`config.mk`:
```
export PLATFORM = ihp-sg13g2
export DESIGN_NAME = posit_decode_stream
export DESIGN_NICKNAME = d
export VERILOG_FILES = /design/src/rtl/posit_defines.sv /design/src/rtl/posit_regime_counter.sv /design/src/rtl/posit_decode_stream.sv
export SDC_FILE = /design/constraint.sdc
export NUM_CORES = 1
export LEC_CHECK = 0
export ABC_AREA = 1
export BUFFER_PORTS_ARGS = -buffer_cell sg13g2_buf_2
export CAP_MARGIN = 25
export CORE_MARGIN = 20
export CORE_UTILIZATION = 50
export CTS_CLUSTER_DIAMETER = 150
export DETAILED_ROUTE_END_ITERATION = 8
export GPL_ROUTABILITY_DRIVEN = 0
export PLACE_DENSITY = 0.71
export SYNTH_ARGS = -nofsm -noshare
export SYNTH_HDL_FRONTEND = slang
export SYNTH_HIERARCHICAL = 1
export SYNTH_SLANG_ARGS = --single-unit
```
`constraint.sdc`:
```
create_clock -name clk -period 4.1 [get_ports clk]
set_clock_uncertainty 0.2 [all_clocks]
set_input_delay 0.205 -clock clk [delete_from_list [all_inputs] [get_ports clk]]
set_output_delay 0.205 -clock clk [all_outputs]
set_load 0.02 [all_outputs]
```
`src/rtl/posit_defines.sv`:
```
// Shared posit definitions: field-width profile type and output width helpers.
package posit_defines;

    // Field-width profile: NORMAL keeps every fraction bit a posit can carry,
    // COMPACT keeps only the upper half of them.
    typedef enum logic [0:0] {
        NORMAL  = 1'b0,
        COMPACT = 1'b1
    } pd_type;

    // Signed width holding k*2^ES + e over the whole regime range.
    function automatic int unsigned get_scale_width(input int unsigned n,
                                                    input int unsigned es,
                                                    input pd_type      t);
        int unsigned w;
        w = $clog2((n - 1) << es) + 1;
        case (t)
            NORMAL:  return w;
            default: return w;
        endcase
    endfunction

    // Fraction width: the widest fraction occurs with a 2-bit regime.
    function automatic int unsigned get_fraction_width(input int unsigned n,
                                                       input int unsigned es,
                                                       input pd_type      t);
        int unsigned w;
        w = (n > es + 3) ? (n - es - 3) : 1;
        case (t)
            COMPACT: return (w > 1) ? (w / 2) : 1;
            default: return w;
        endcase
    endfunction

endpackage

```
`src/rtl/posit_regime_counter.sv`:
```
// Combinational regime run-length counter over the bits below the sign.
module posit_regime_counter
    import posit_defines::*;
#(
    parameter  int unsigned POSIT_WIDTH = 32,
    localparam int unsigned MW          = $clog2(POSIT_WIDTH)
) (
    input  logic [POSIT_WIDTH-2:0] bits_i,
    output logic [MW-1:0]          m_o,
    output logic                   r_o
);

    localparam int unsigned W = POSIT_WIDTH - 1;

    logic run;

    // Count leading bits equal to the MSB; the first differing bit ends the run.
    always_comb begin
        r_o = bits_i[W-1];
        m_o = '0;
        run = 1'b1;
        for (int unsigned i = 0; i < W; i++) begin
            if (run && (bits_i[W-1-i] == r_o)) begin
                m_o = m_o + MW'(1);
            end else begin
                run = 1'b0;
            end
        end
    end

endmodule

```
`src/rtl/posit_decode_stream.sv`:
```
// Two-stage streaming posit decoder: sign/abs/regime, then exponent/fraction.
module posit_decode_stream
    import posit_defines::*;
#(
    parameter  int unsigned POSIT_WIDTH = 32,
    parameter  int unsigned POSIT_ES    = 2,
    parameter  pd_type      PD_TYPE     = NORMAL,
    localparam int unsigned SW = get_scale_width(POSIT_WIDTH, POSIT_ES, PD_TYPE),
    localparam int unsigned FW = get_fraction_width(POSIT_WIDTH, POSIT_ES, PD_TYPE)
) (
    input  logic                   clk,
    input  logic                   rst_n,
    input  logic                   s_valid,
    output logic                   s_ready,
    input  logic [POSIT_WIDTH-1:0] posit_word_i,
    output logic                   m_valid,
    input  logic                   m_ready,
    output logic                   sign,
    output logic signed [SW-1:0]   scale,
    output logic [FW-1:0]          fraction,
    output logic                   zero,
    output logic                   NaR
);

    localparam int unsigned AW = POSIT_WIDTH - 1;
    localparam int unsigned MW = $clog2(POSIT_WIDTH);
    localparam int unsigned TW = POSIT_ES + FW;
    localparam int unsigned XW = AW + TW;

    logic                   ready_en_q, ready_en_d;
    logic                   v1_q, v1_d, v2_q, v2_d;
    logic                   sign1_q, sign1_d, zero1_q, zero1_d, nar1_q, nar1_d, r1_q, r1_d;
    logic [AW-1:0]          abs1_q, abs1_d;
    logic [MW-1:0]          m1_q, m1_d;
    logic                   sign_q, sign_d, zero_q, zero_d, nar_q, nar_d;
    logic signed [SW-1:0]   scale_q, scale_d;
    logic [FW-1:0]          fraction_q, fraction_d;

    logic                   ld1, ld2, take;
    logic [POSIT_WIDTH-1:0] abs_word;
    logic [MW-1:0]          m_cnt;
    logic                   r_cnt;
    logic [XW-1:0]          shifted;
    logic [TW-1:0]          top;
    logic [31:0]            e_val;
    logic signed [31:0]     k_val, scale_full;

    assign abs_word = posit_word_i[POSIT_WIDTH-1] ? (~posit_word_i + 1'b1) : posit_word_i;

    posit_regime_counter #(
        .POSIT_WIDTH(POSIT_WIDTH)
    ) u_regime (
        .bits_i(abs_word[AW-1:0]),
        .m_o   (m_cnt),
        .r_o   (r_cnt)
    );

    // Plain logical shift past regime and terminator; bits shifted beyond the word read as zero.
    assign shifted = {abs1_q, {TW{1'b0}}} << ({1'b0, m1_q} + (MW+1)'(1));
    assign top     = TW'(shifted >> AW);

    if (POSIT_ES > 0) begin : g_exp
        assign e_val = 32'(top[FW +: POSIT_ES]);
    end else begin : g_noexp
        assign e_val = '0;
    end

    assign k_val      = r1_q ? ($signed(32'(m1_q)) - 32'sd1) : -$signed(32'(m1_q));
    assign scale_full = (k_val <<< POSIT_ES) + $signed(e_val);

    // Handshake: ready is withheld until the first clock after reset release.
    assign ld2     = ~v2_q | m_ready;
    assign ld1     = ready_en_q & (~v1_q | ld2);
    assign take    = s_valid & ld1;
    assign s_ready = ld1;

    // Next-state for both pipeline stages; data only moves alongside a valid word.
    always_comb begin
        ready_en_d = 1'b1;
        v1_d       = v1_q;
        sign1_d    = sign1_q;
        abs1_d     = abs1_q;
        zero1_d    = zero1_q;
        nar1_d     = nar1_q;
        m1_d       = m1_q;
        r1_d       = r1_q;
        v2_d       = v2_q;
        sign_d     = sign_q;
        scale_d    = scale_q;
        fraction_d = fraction_q;
        zero_d     = zero_q;
        nar_d      = nar_q;
        if (ld1) begin
            v1_d = s_valid;
        end
        if (take) begin
            sign1_d = posit_word_i[POSIT_WIDTH-1];
            abs1_d  = abs_word[AW-1:0];
            zero1_d = (posit_word_i == '0);
            nar1_d  = posit_word_i[POSIT_WIDTH-1] && (posit_word_i[AW-1:0] == '0);
            m1_d    = m_cnt;
            r1_d    = r_cnt;
        end
        if (ld2) begin
            v2_d = v1_q;
        end
        if (ld2 && v1_q) begin
            sign_d     = sign1_q;
            zero_d     = zero1_q;
            nar_d      = nar1_q;
            scale_d    = (zero1_q || nar1_q) ? '0 : SW'(scale_full);
            fraction_d = (zero1_q || nar1_q) ? '0 : top[FW-1:0];
        end
    end

    // Pipeline registers with asynchronous active-low clear.
    always_ff @(posedge clk or negedge rst_n) begin
        if (!rst_n) begin
            ready_en_q <= 1'b0;
            v1_q       <= 1'b0;
            sign1_q    <= 1'b0;
            abs1_q     <= '0;
            zero1_q    <= 1'b0;
            nar1_q     <= 1'b0;
            m1_q       <= '0;
            r1_q       <= 1'b0;
            v2_q       <= 1'b0;
            sign_q     <= 1'b0;
            scale_q    <= '0;
            fraction_q <= '0;
            zero_q     <= 1'b0;
            nar_q      <= 1'b0;
        end else begin
            ready_en_q <= ready_en_d;
            v1_q       <= v1_d;
            sign1_q    <= sign1_d;
            abs1_q     <= abs1_d;
            zero1_q    <= zero1_d;
            nar1_q     <= nar1_d;
            m1_q       <= m1_d;
            r1_q       <= r1_d;
            v2_q       <= v2_d;
            sign_q     <= sign_d;
            scale_q    <= scale_d;
            fraction_q <= fraction_d;
            zero_q     <= zero_d;
            nar_q      <= nar_d;
        end
    end

    assign m_valid  = v2_q;
    assign sign     = sign_q;
    assign scale    = scale_q;
    assign fraction = fraction_q;
    assign zero     = zero_q;
    assign NaR      = nar_q;

endmodule
```
==> out/metrics.cfg, run 1 <==
[outcome]
status = finished with violations
violations = fanout limit

[die]
dieArea_mm2 = 0.03508
core_area_mm2 = 0.02110
num_io_pins = 76
taps = 0
start_util = 0.5141
die_x_um = 187.3
die_y_um = 187.3
placementRows = 38

[place]
dp_hpwl_um = 17370
dpl_cell_area_mm2 = 0.01164
dpl_worst_slack_ps = 356.7
port_buffers = 75
dpl.cell_count = 960

[timing]
fanout_violations = 1
setup_violations = 0
tightest_slew_ps = 337.6
timing.fmax_ghz = 0.2692
fin_ws_ps = 385.6
slew_viol_final = 0
fin_setup_tns_ps = 0
holdWs_ps = 13.77
rsz0062_at_grt = no
slew_headroom = 0.8654
hold_violations = 0
fin_crit_ps = 3714
finalCritPeriodShare = 0.9059

[final_layout]
fin_area_mm2 = 0.01267
final_layout_size_suffix_gt1_frac = 0.1090
fin_nets = 1032
fillerInstances = 1215
instances_no_fill = 1009
area_growth_syn_to_layout_pct = 16.79
diodes = 0
fin_util = 0.6004

[worst_setup_path]
worst-path-max-fanout = 8
slowest_delay_ps = 360
crit_slowest_cell = dlygate4sd3_1
cp.arrival_ps = 3680
crit_path_start_kind = input port
crit_type = in2reg
path_common_cell = nor3_2
end_kind = flop
worst_ep_required_time_ps = 4070

[yosys]
syn-cell-area_mm2 = 0.01085
avgSynthCellArea_um2 = 12.60
ys.flop_type = dfrbpq_1
yosysSeqAreaShare = 0.3659
syn_nets = 897
synth_cell_types = 33
ys_ff_latch = 81
ys_warn_count = 4
syn_inst = 861

[clock_tree]
cts_tree = built
cts-root-buf = buf_8
cts_num_sinks = 81
clk_latency_ps = 300
cts_buffer_depth = 2
cts.clk_slew.worst_paths_ps = 30
cts_buffers = 17
htree_levels = 4

[power]
sequentialPowerShare = 0.408
p_sw_frac = 0.3153
p_leak_nw = 585.9
power.density_mw_per_mm2 = 283.1
combPwrFrac = 0.351
power_mw = 3.586
p_sw_mw = 1.131
clockPowerShare = 0.241
ir_drop_mv = 3.915
p_int_mw = 2.454

[worst_hold_path]
worst_hold_path_type = in2reg

[global_route]
grt_pass1_vias = 5632
gr-total-overflow = 0
grt_pass1_wl_um = 33670
grtUsageTotal = 0.08045
antenna_found_initial = 0
grt_start_max_net_pins = 17

[drt]
drcViolationCount = 0
vias = 5772
ant_nets = 0
wl_um = 21100
wl_per_cell_um = 20.91
dr.first_iter.drc_count = 268
first_pass_iters = 4
vias_per_cell = 5.721

[flow_run]
max_cap_violations = 0

## state kept, by name, indices dropped and copies added (netlist names)
signal	cells
NaR	1
abs1_q	31
fraction	27
m1_q	5
m_valid	1
nar1_q	1
r1_q	1
ready_en_q	1
scale	8
sign	1
sign1_q	1
v1_q	1
zero	1
zero1_q	1
## logic make-up (layout without fill, tap and decap cells)
| family | after synthesis | count (layout) | synth area share |
|---|---|---|---|
| muxes | 34 | 34 | 0.05704 |
| AOI/OAI and AO/OA | 210 | 210 | 0.1788 |
| and+or+nand+nor | 341 | 341 | 0.2531 |
| buffers and inverters | 154 | 302 | 0.09100 |
| xor gates and xnor gates | 40 | 40 | 0.05353 |
| DFF | 81 | 81 | 0.3659 |
| other | 1 | 1 | 0.0006691 |
## power groups by stage
| stage | Sequential [mW] | Combinational, mW | Clock [mW] |
|---|---|---|---|
| after floorplan | 1.54 | 0.803 | 0 |
| after global placement | 1.47 | 1.25 | 0 |
| after detailed placement | 1.47 | 1.25 | 0 |
| after CTS | 1.47 | 1.26 | 0.873 |
| after global routing | 1.48 | 1.41 | 0.907 |
| final | 1.46 | 1.26 | 0.862 |
## path summary, 6_finish.rpt
kind,start,to,slack [ps],cells after the start
max reg2reg,m1_q[1],fraction[26],1890,10
max in group asynchronous,rst_n,abs1_q[27],2560,6
max,posit_word_i[0],m1_q[0],390,26
min,posit_word_i[22],abs1_q[22],10,4
min reg2reg,fraction[0],fraction[0],90,2
min in group asynchronous,rst_n,scale[7],310,2
## cell type report
cell class	count	area, um^2	share of cell area
Tie cell	1	7.258	0.0005729
Clock inverter	15	81.65	0.006445
Multi-Input combinational cell	625	5884	0.4645
Sequential cell	81	3968	0.3132
Clock buffer	17	749.3	0.05915
Inverter	112	618.7	0.04884
Timing Repair Buffer	158	1359	0.1073
## metal layers
layer	up-vias	global-route usage	routed length, um
Metal3	96	0.1307	9506
Metal2	2537	0.1972	11000
Metal4	0	0.001518	595
Metal5	-	0	0
Metal1	3139	-	-
## critical path, delay by kind of cell
family          cells  cell delay (ps)
mux                 1              160
compound gates      1               40
simple gates       17             2190
buf+inv             7             1110
## cell usage after synthesis, types with 6 or more instances
cell | count | share of area
a21oi_1 | 69 | 0.058
a22oi_1 | 10 | 0.010
buf_1 | 38 | 0.025
dfrbpq_1 | 81 | 0.37
inv_1 | 109 | 0.055
mux2_1 | 33 | 0.055
nand2_1 | 147 | 0.098
nand2b_1 | 30 | 0.025
nand3_1 | 35 | 0.029
nand4_1 | 6 | 0.0060
nor2_1 | 88 | 0.059
nor3_1 | 12 | 0.010
nor3_2 | 6 | 0.0090
o21ai_1 | 127 | 0.11
xnor2_1 | 35 | 0.047
## cells in the final DEF, fill, tap and decap left out, drive strengths merged
cell         Yosys  routed
buf             42     167
tiehi            1       1
nor2            90      90
a21oi           70      70
and2             4       4
nor2b            3       3
xnor2           35      35
mux2            34      34
xor2             5       5
o21ai          127     127
and3             2       2
nand2          150     150
nor3            18      18
nand3b           2       2
dfrbpq          81      81
a21o             3       3
nand3           35      35
dlygate4sd3      0       8
inv            112     127
a22oi           10      10
or2              1       1
nand2b          30      30
nand4            6       6
## what timing repair did
action	4_1_cts	5_1_grt
hold endpoints to repair	12	0
setup buffers	0	9
resized for setup	0	0
hold buffers	8	0
setup endpoints to repair	0	4
(Power assumes the default switching activity.)
==> run 2: changes to the inputs <==
--- a/config.mk
+++ b/config.mk
@@ -13,7 +13,7 @@
 export CTS_CLUSTER_DIAMETER = 150
 export DETAILED_ROUTE_END_ITERATION = 8
 export GPL_ROUTABILITY_DRIVEN = 0
-export PLACE_DENSITY = 0.71
+export PLACE_DENSITY = 0.73
 export SYNTH_ARGS = -nofsm -noshare
 export SYNTH_HDL_FRONTEND = slang
 export SYNTH_HIERARCHICAL = 1
==> constraint.sdc (replaced) <==
create_clock -name clk -period 3.06 [get_ports clk]
set_clock_uncertainty 0.2 [all_clocks]
set_input_delay 0.153 -clock clk [delete_from_list [all_inputs] [get_ports clk]]
set_output_delay 0.153 -clock clk [all_outputs]
set_load 0.02 [all_outputs]
==> out/metrics.cfg, run 2 (same netlist as run 1, synthesis figures left out) <==
[drt]
vias = 5996
dr.first_iter.drc_count = 328
drcViolationCount = 0
wl_um = 21840
vias_per_cell = 5.738
routed.top_layer = Metal4
wl_per_cell_um = 20.90
ant_nets = 0
metal4_length_um = 964
wl_metal2_um = 11210
wl_metal3_um = 9665
first_pass_iters = 4

[clock_tree]
cts.clk_slew.worst_paths_ps = 30
cts_buffer_depth = 2
cts-root-buf = buf_8
htree_levels = 4
cts_buffers = 17
cts_tree = built
clk_latency_ps = 300
cts_num_sinks = 81

[global_route]
grt_pass1_wl_um = 35680
grt_pass1_vias = 5903
grt_start_max_net_pins = 17
antenna_found_initial = 0
grtUsageTotal = 0.08538
gr-total-overflow = 0

[final_layout]
top_register = abs1_q
layout_common_cells = 141 x nand2_1, 127 x o21ai_1, 123 x inv_1
largest_register_ffs = 31
fin_area_mm2 = 0.01320
fin_nets = 1068
final_layout_size_suffix_gt1_frac = 0.1158
area_growth_syn_to_layout_pct = 21.66
diodes = 0
layout_commonest_cell = nand2_1

[power]
clockPowerShare = 0.237
power.density_mw_per_mm2 = 367.1
p_int_mw = 3.316
p_sw_mw = 1.527
ir_drop_mv = 12.17
sequentialPowerShare = 0.406
p_sw_frac = 0.3152
combPwrFrac = 0.358
p_leak_nw = 572.9

[timing]
tightest_slew_ps = 339.8
holdWs_ps = 21.13
rsz0062_at_grt = yes
finalCritPeriodShare = 0.9434
setup_violations = 0
fanout_violations = 1
slew_viol_final = 0
fin_crit_ps = 2887
hold_violations = 0
slew_headroom = 0.8645
timing.fmax_ghz = 0.3464

[die]
dieArea_mm2 = 0.03508
die_x_um = 187.3
start_util = 0.5141
core_area_mm2 = 0.02110
placementRows = 38
die_y_um = 187.3
num_io_pins = 76
taps = 0

[outcome]
violations = fanout limit
status = finished with violations

[worst_setup_path]
worst_ep_required_time_ps = 3030
cp.arrival_ps = 2860
worst-path-max-fanout = 4
crit_path_start_kind = input port
end_kind = flop
crit_type = in2reg
reg2reg_setup_slack_ps = 950

[place]
port_buffers = 75
dp_hpwl_um = 17790
dpl_cell_area_mm2 = 0.01184

[flow_run]
max_cap_violations = 0

[worst_hold_path]
worst_hold_path_type = in2reg

[run 2: cell types whose count changed in the layout (fill, tap and decap cells not counted), moves of 2 or more]
cell	delta
nor2_1	-2
buf_1	+24
buf_8	+3
nor2_2	+2
dlygate4sd2_1	+2
dlygate4sd3_1	+13
nor3_2	+3
buf_2	-7
nand2_2	+6
nand2_1	-6
nor3_1	-3
[run 2: timing repair]
action / 4_1_cts / 5_1_grt
setup buffers: 0 / 8
gates resized for setup: 0 / 21
hold buffers: 23 / 0
endpoints found under the setup margin: 0 / 4
hold endpoints to repair: 28 / 0
[run 2: cell type report]
type	count	area, um^2
Fill cell	1134	7902
Multi-Input combinational cell	625	5942
Clock buffer	17	749.3
Sequential cell	81	3968
Timing Repair Buffer	194	1827
Tie cell	1	7.258
Inverter	112	620.5
Clock inverter	15	81.65
[run 2: metrics by stage]
stage                       util  cells  setup WS [ps]  TNS (ps)  power (mW)
after floorplan                -    861          56.50         0       3.138
after CTS                 0.6186   1041          90.72         0       4.860
final                     0.6255   1045          173.1         0       4.844
after detailed placement  0.5614    986         -51.30    -93.83       3.675
after global placement    0.5614    986          62.08         0       3.657
after global routing      0.6255   1045         -95.79    -260.6       5.146
[run 2: power by group through the flow]
stage / Sequential, mW / Clock [mW] / Combinational [mW]
after detailed placement: 1.98 / 0 / 1.70
after global routing: 1.99 / 1.21 / 1.94
after floorplan: 2.06 / 0 / 1.08
final: 1.96 / 1.15 / 1.73
after CTS: 1.97 / 1.17 / 1.72
after global placement: 1.97 / 0 / 1.69
[run 2: layer usage]
metal   track usage  vias up
Metal5            0        -
Metal4     0.002151        0
Metal3       0.1364      151
Metal2       0.2118     2627
Metal1            -     3218
[run 2: path summary, 6_finish.rpt]
path | depth (start not counted) | start | to
worst max-delay path | 24 | posit_word_i[9] | m1_q[0]
max in group asynchronous | 5 | rst_n | abs1_q[29]
worst min register to register | 2 | fraction[9] | fraction[9]
worst max register to register | 9 | m1_q[0] | fraction[25]
worst min-delay path | 5 | posit_word_i[25] | abs1_q[25]
min in group asynchronous | 2 | rst_n | fraction[22]
[run 2: worst max-delay path, stage by stage]
cell,delay [ps]
dlygate4sd3_1,380
inv_1,40
nand4_1,170
nor3_2,170
nand3_1,170
nor3_2,120
nand3_1,140
nand2_1,70
nand2_2,50
and2_2,110
buf_8,90
xor2_1,120
inv_1,70
nand2_2,60
nor3_2,110
nand4_1,190
nor3_2,170
buf_1,100
nand3_1,80
nor3_2,110
nor2_1,40
nor2_1,60
nor2_1,40
a21oi_1,60
==> run 3: changes to the inputs <==
--- a/config.mk
+++ b/config.mk
@@ -8,6 +8,7 @@
 export ABC_AREA = 1
 export BUFFER_PORTS_ARGS = -buffer_cell sg13g2_buf_2
 export CAP_MARGIN = 25
+export CORE_ASPECT_RATIO = 1.4
 export CORE_MARGIN = 20
 export CORE_UTILIZATION = 50
 export CTS_CLUSTER_DIAMETER = 150
==> out/metrics.cfg, run 3 (same netlist as run 1, synthesis figures left out) <==
[clock_tree]
clk_latency_ps = 290
cts_num_sinks = 81
cts_buffer_depth = 2
cts_tree = built
htree_levels = 4
cts-root-buf = buf_8
cts.clk_slew.worst_paths_ps = 30
cts_buffers = 17

[worst_setup_path]
crit_family = simple AND/OR/NAND/NOR gates
worst-path-max-fanout = 7
cp.arrival_ps = 2880
crit_slowest_cell = dlygate4sd3_1
path_common_cell = nor3_2
crit_type = in2reg
slowest_delay_ps = 370
critPathLaunch = posit_word_i[13]
worstReg2RegStart = m1_q[0]
worst_ep_required_time_ps = 3030
reg2regPathDepth = 13
end_kind = flop
crit_path_start_kind = input port
cp.buffers_inverters = 7
cp.depth = 25

[worst_hold_path]
min_from = posit_word_i[20]
worst_hold_path_type = in2reg
whs_path_depth = 3

[power]
power_mw = 4.829
p_leak_nw = 565.7
ir_drop_mv = 17.03
power.density_mw_per_mm2 = 364.6

[timing]
slew_viol_final = 0
fanout_violations = 1
holdWs_ps = 28.58
finalCritPeriodShare = 0.9517
timing.fmax_ghz = 0.3434
setup_violations = 0
fin_crit_ps = 2912
hold_violations = 0
slew_headroom = 0.8928
tightest_slew_ps = 268.7
fin_setup_tns_ps = 0

[global_route]
gr-total-overflow = 0
grt_start_max_net_pins = 17
antenna_found_initial = 0
grt_pass1_vias = 5596
use_metal4 = 0
grt_busiest_layer = Metal2
grtUsageTotal = 0.08205
use_metal3 = 0.1210
grtUsagemetal2 = 0.2175
grt_pass1_wl_um = 33480

[drt]
ant_nets = 0
vias = 5962
wl_um = 21460
wl_metal3_um = 8784
first_pass_iters = 5
drcViolationCount = 0
metal4_length_um = 749
wl_per_cell_um = 20.36
vias_per_cell = 5.657
dr.first_iter.drc_count = 295
wl_metal2_um = 11920

[final_layout]
fin_nets = 1077
area_growth_syn_to_layout_pct = 22.13
diodes = 0
fin_area_mm2 = 0.01325
layout_common_cells = 143 x nand2_1, 127 x o21ai_1, 121 x inv_1
largest_register_ffs = 31
final_layout_size_suffix_gt1_frac = 0.1205
layout_commonest_cell = nand2_1
top_register = abs1_q

[die]
start_util = 0.5129
taps = 0
num_io_pins = 76
placementRows = 45
dieArea_mm2 = 0.03524
die_y_um = 214.3
core_area_mm2 = 0.02115
die_x_um = 164.5

[place]
port_buffers = 75
dp_hpwl_um = 17420
dpl_cell_area_mm2 = 0.01186

[outcome]
status = finished with violations
violations = fanout limit

[flow_run]
max_cap_violations = 0

==> run 3: changes by cell type in the layout (fill, tap and decap cells not counted), moves of 2 or more <==
cell / delta
buf_2: +6
buf_1: +3
inv_1: -2
inv_2: +2
nand2_1: +2
nand2_2: -2
==> run 3: report_power, final <==
group / internal (mW) / total, mW / switching, mW
clock network: 0.796 / 1.14 / 0.346
registers: 1.85 / 1.96 / 0.113
logic: 0.673 / 1.73 / 1.05
total: 3.32 / 4.83 / 1.51
==> run 3: timing repair <==
item	in CTS	in global routing
endpoints found under the setup margin	0	4
setup buffers	0	17
endpoints found under the hold margin	28	0
resized for setup	0	21
hold buffers	24	0
==> run 3: cell type report <==
class	count	area, um^2
Clock buffer	17	749.3
Timing Repair Buffer	203	1872
Multi-Input combinational cell	625	5944
Fill cell	1177	7900
Clock inverter	15	81.65
Tie cell	1	7.258
Sequential cell	81	3968
Inverter	112	624.2
==> run 3: path summary, 6_finish.rpt <==
| check | to | slack [ps] |
|---|---|---|
| setup / recovery | m1_q[2] | 150 |
| hold / removal | abs1_q[20] | 30 |
| setup reg to reg | fraction[25] | 840 |
| hold reg to reg | fraction[9] | 90 |
| max in group asynchronous | m1_q[1] | 1660 |
| min in group asynchronous | abs1_q[26] | 240 |
==> run 3: per-stage QoR <==
step,util,worst slack [ps],instances
after floorplan,-,56.50,861
after global placement,0.5610,28.84,986
after detailed placement,0.5610,-69.88,986
after CTS,0.6189,81.71,1042
after global routing,0.6264,-11.98,1054
final,0.6264,147.7,1054
==> run 3: worst min-delay path: stages <==
cell	delay [ps]
buf_2	70
xnor2_1	130
mux2_1	110
==> run 3: metal layers <==
metal / part of all wire / vias to the layer above
Metal5: 0.00019 / -
Metal4: 0.035 / 2
Metal3: 0.41 / 143
Metal2: 0.56 / 2589
Metal1: - / 3228
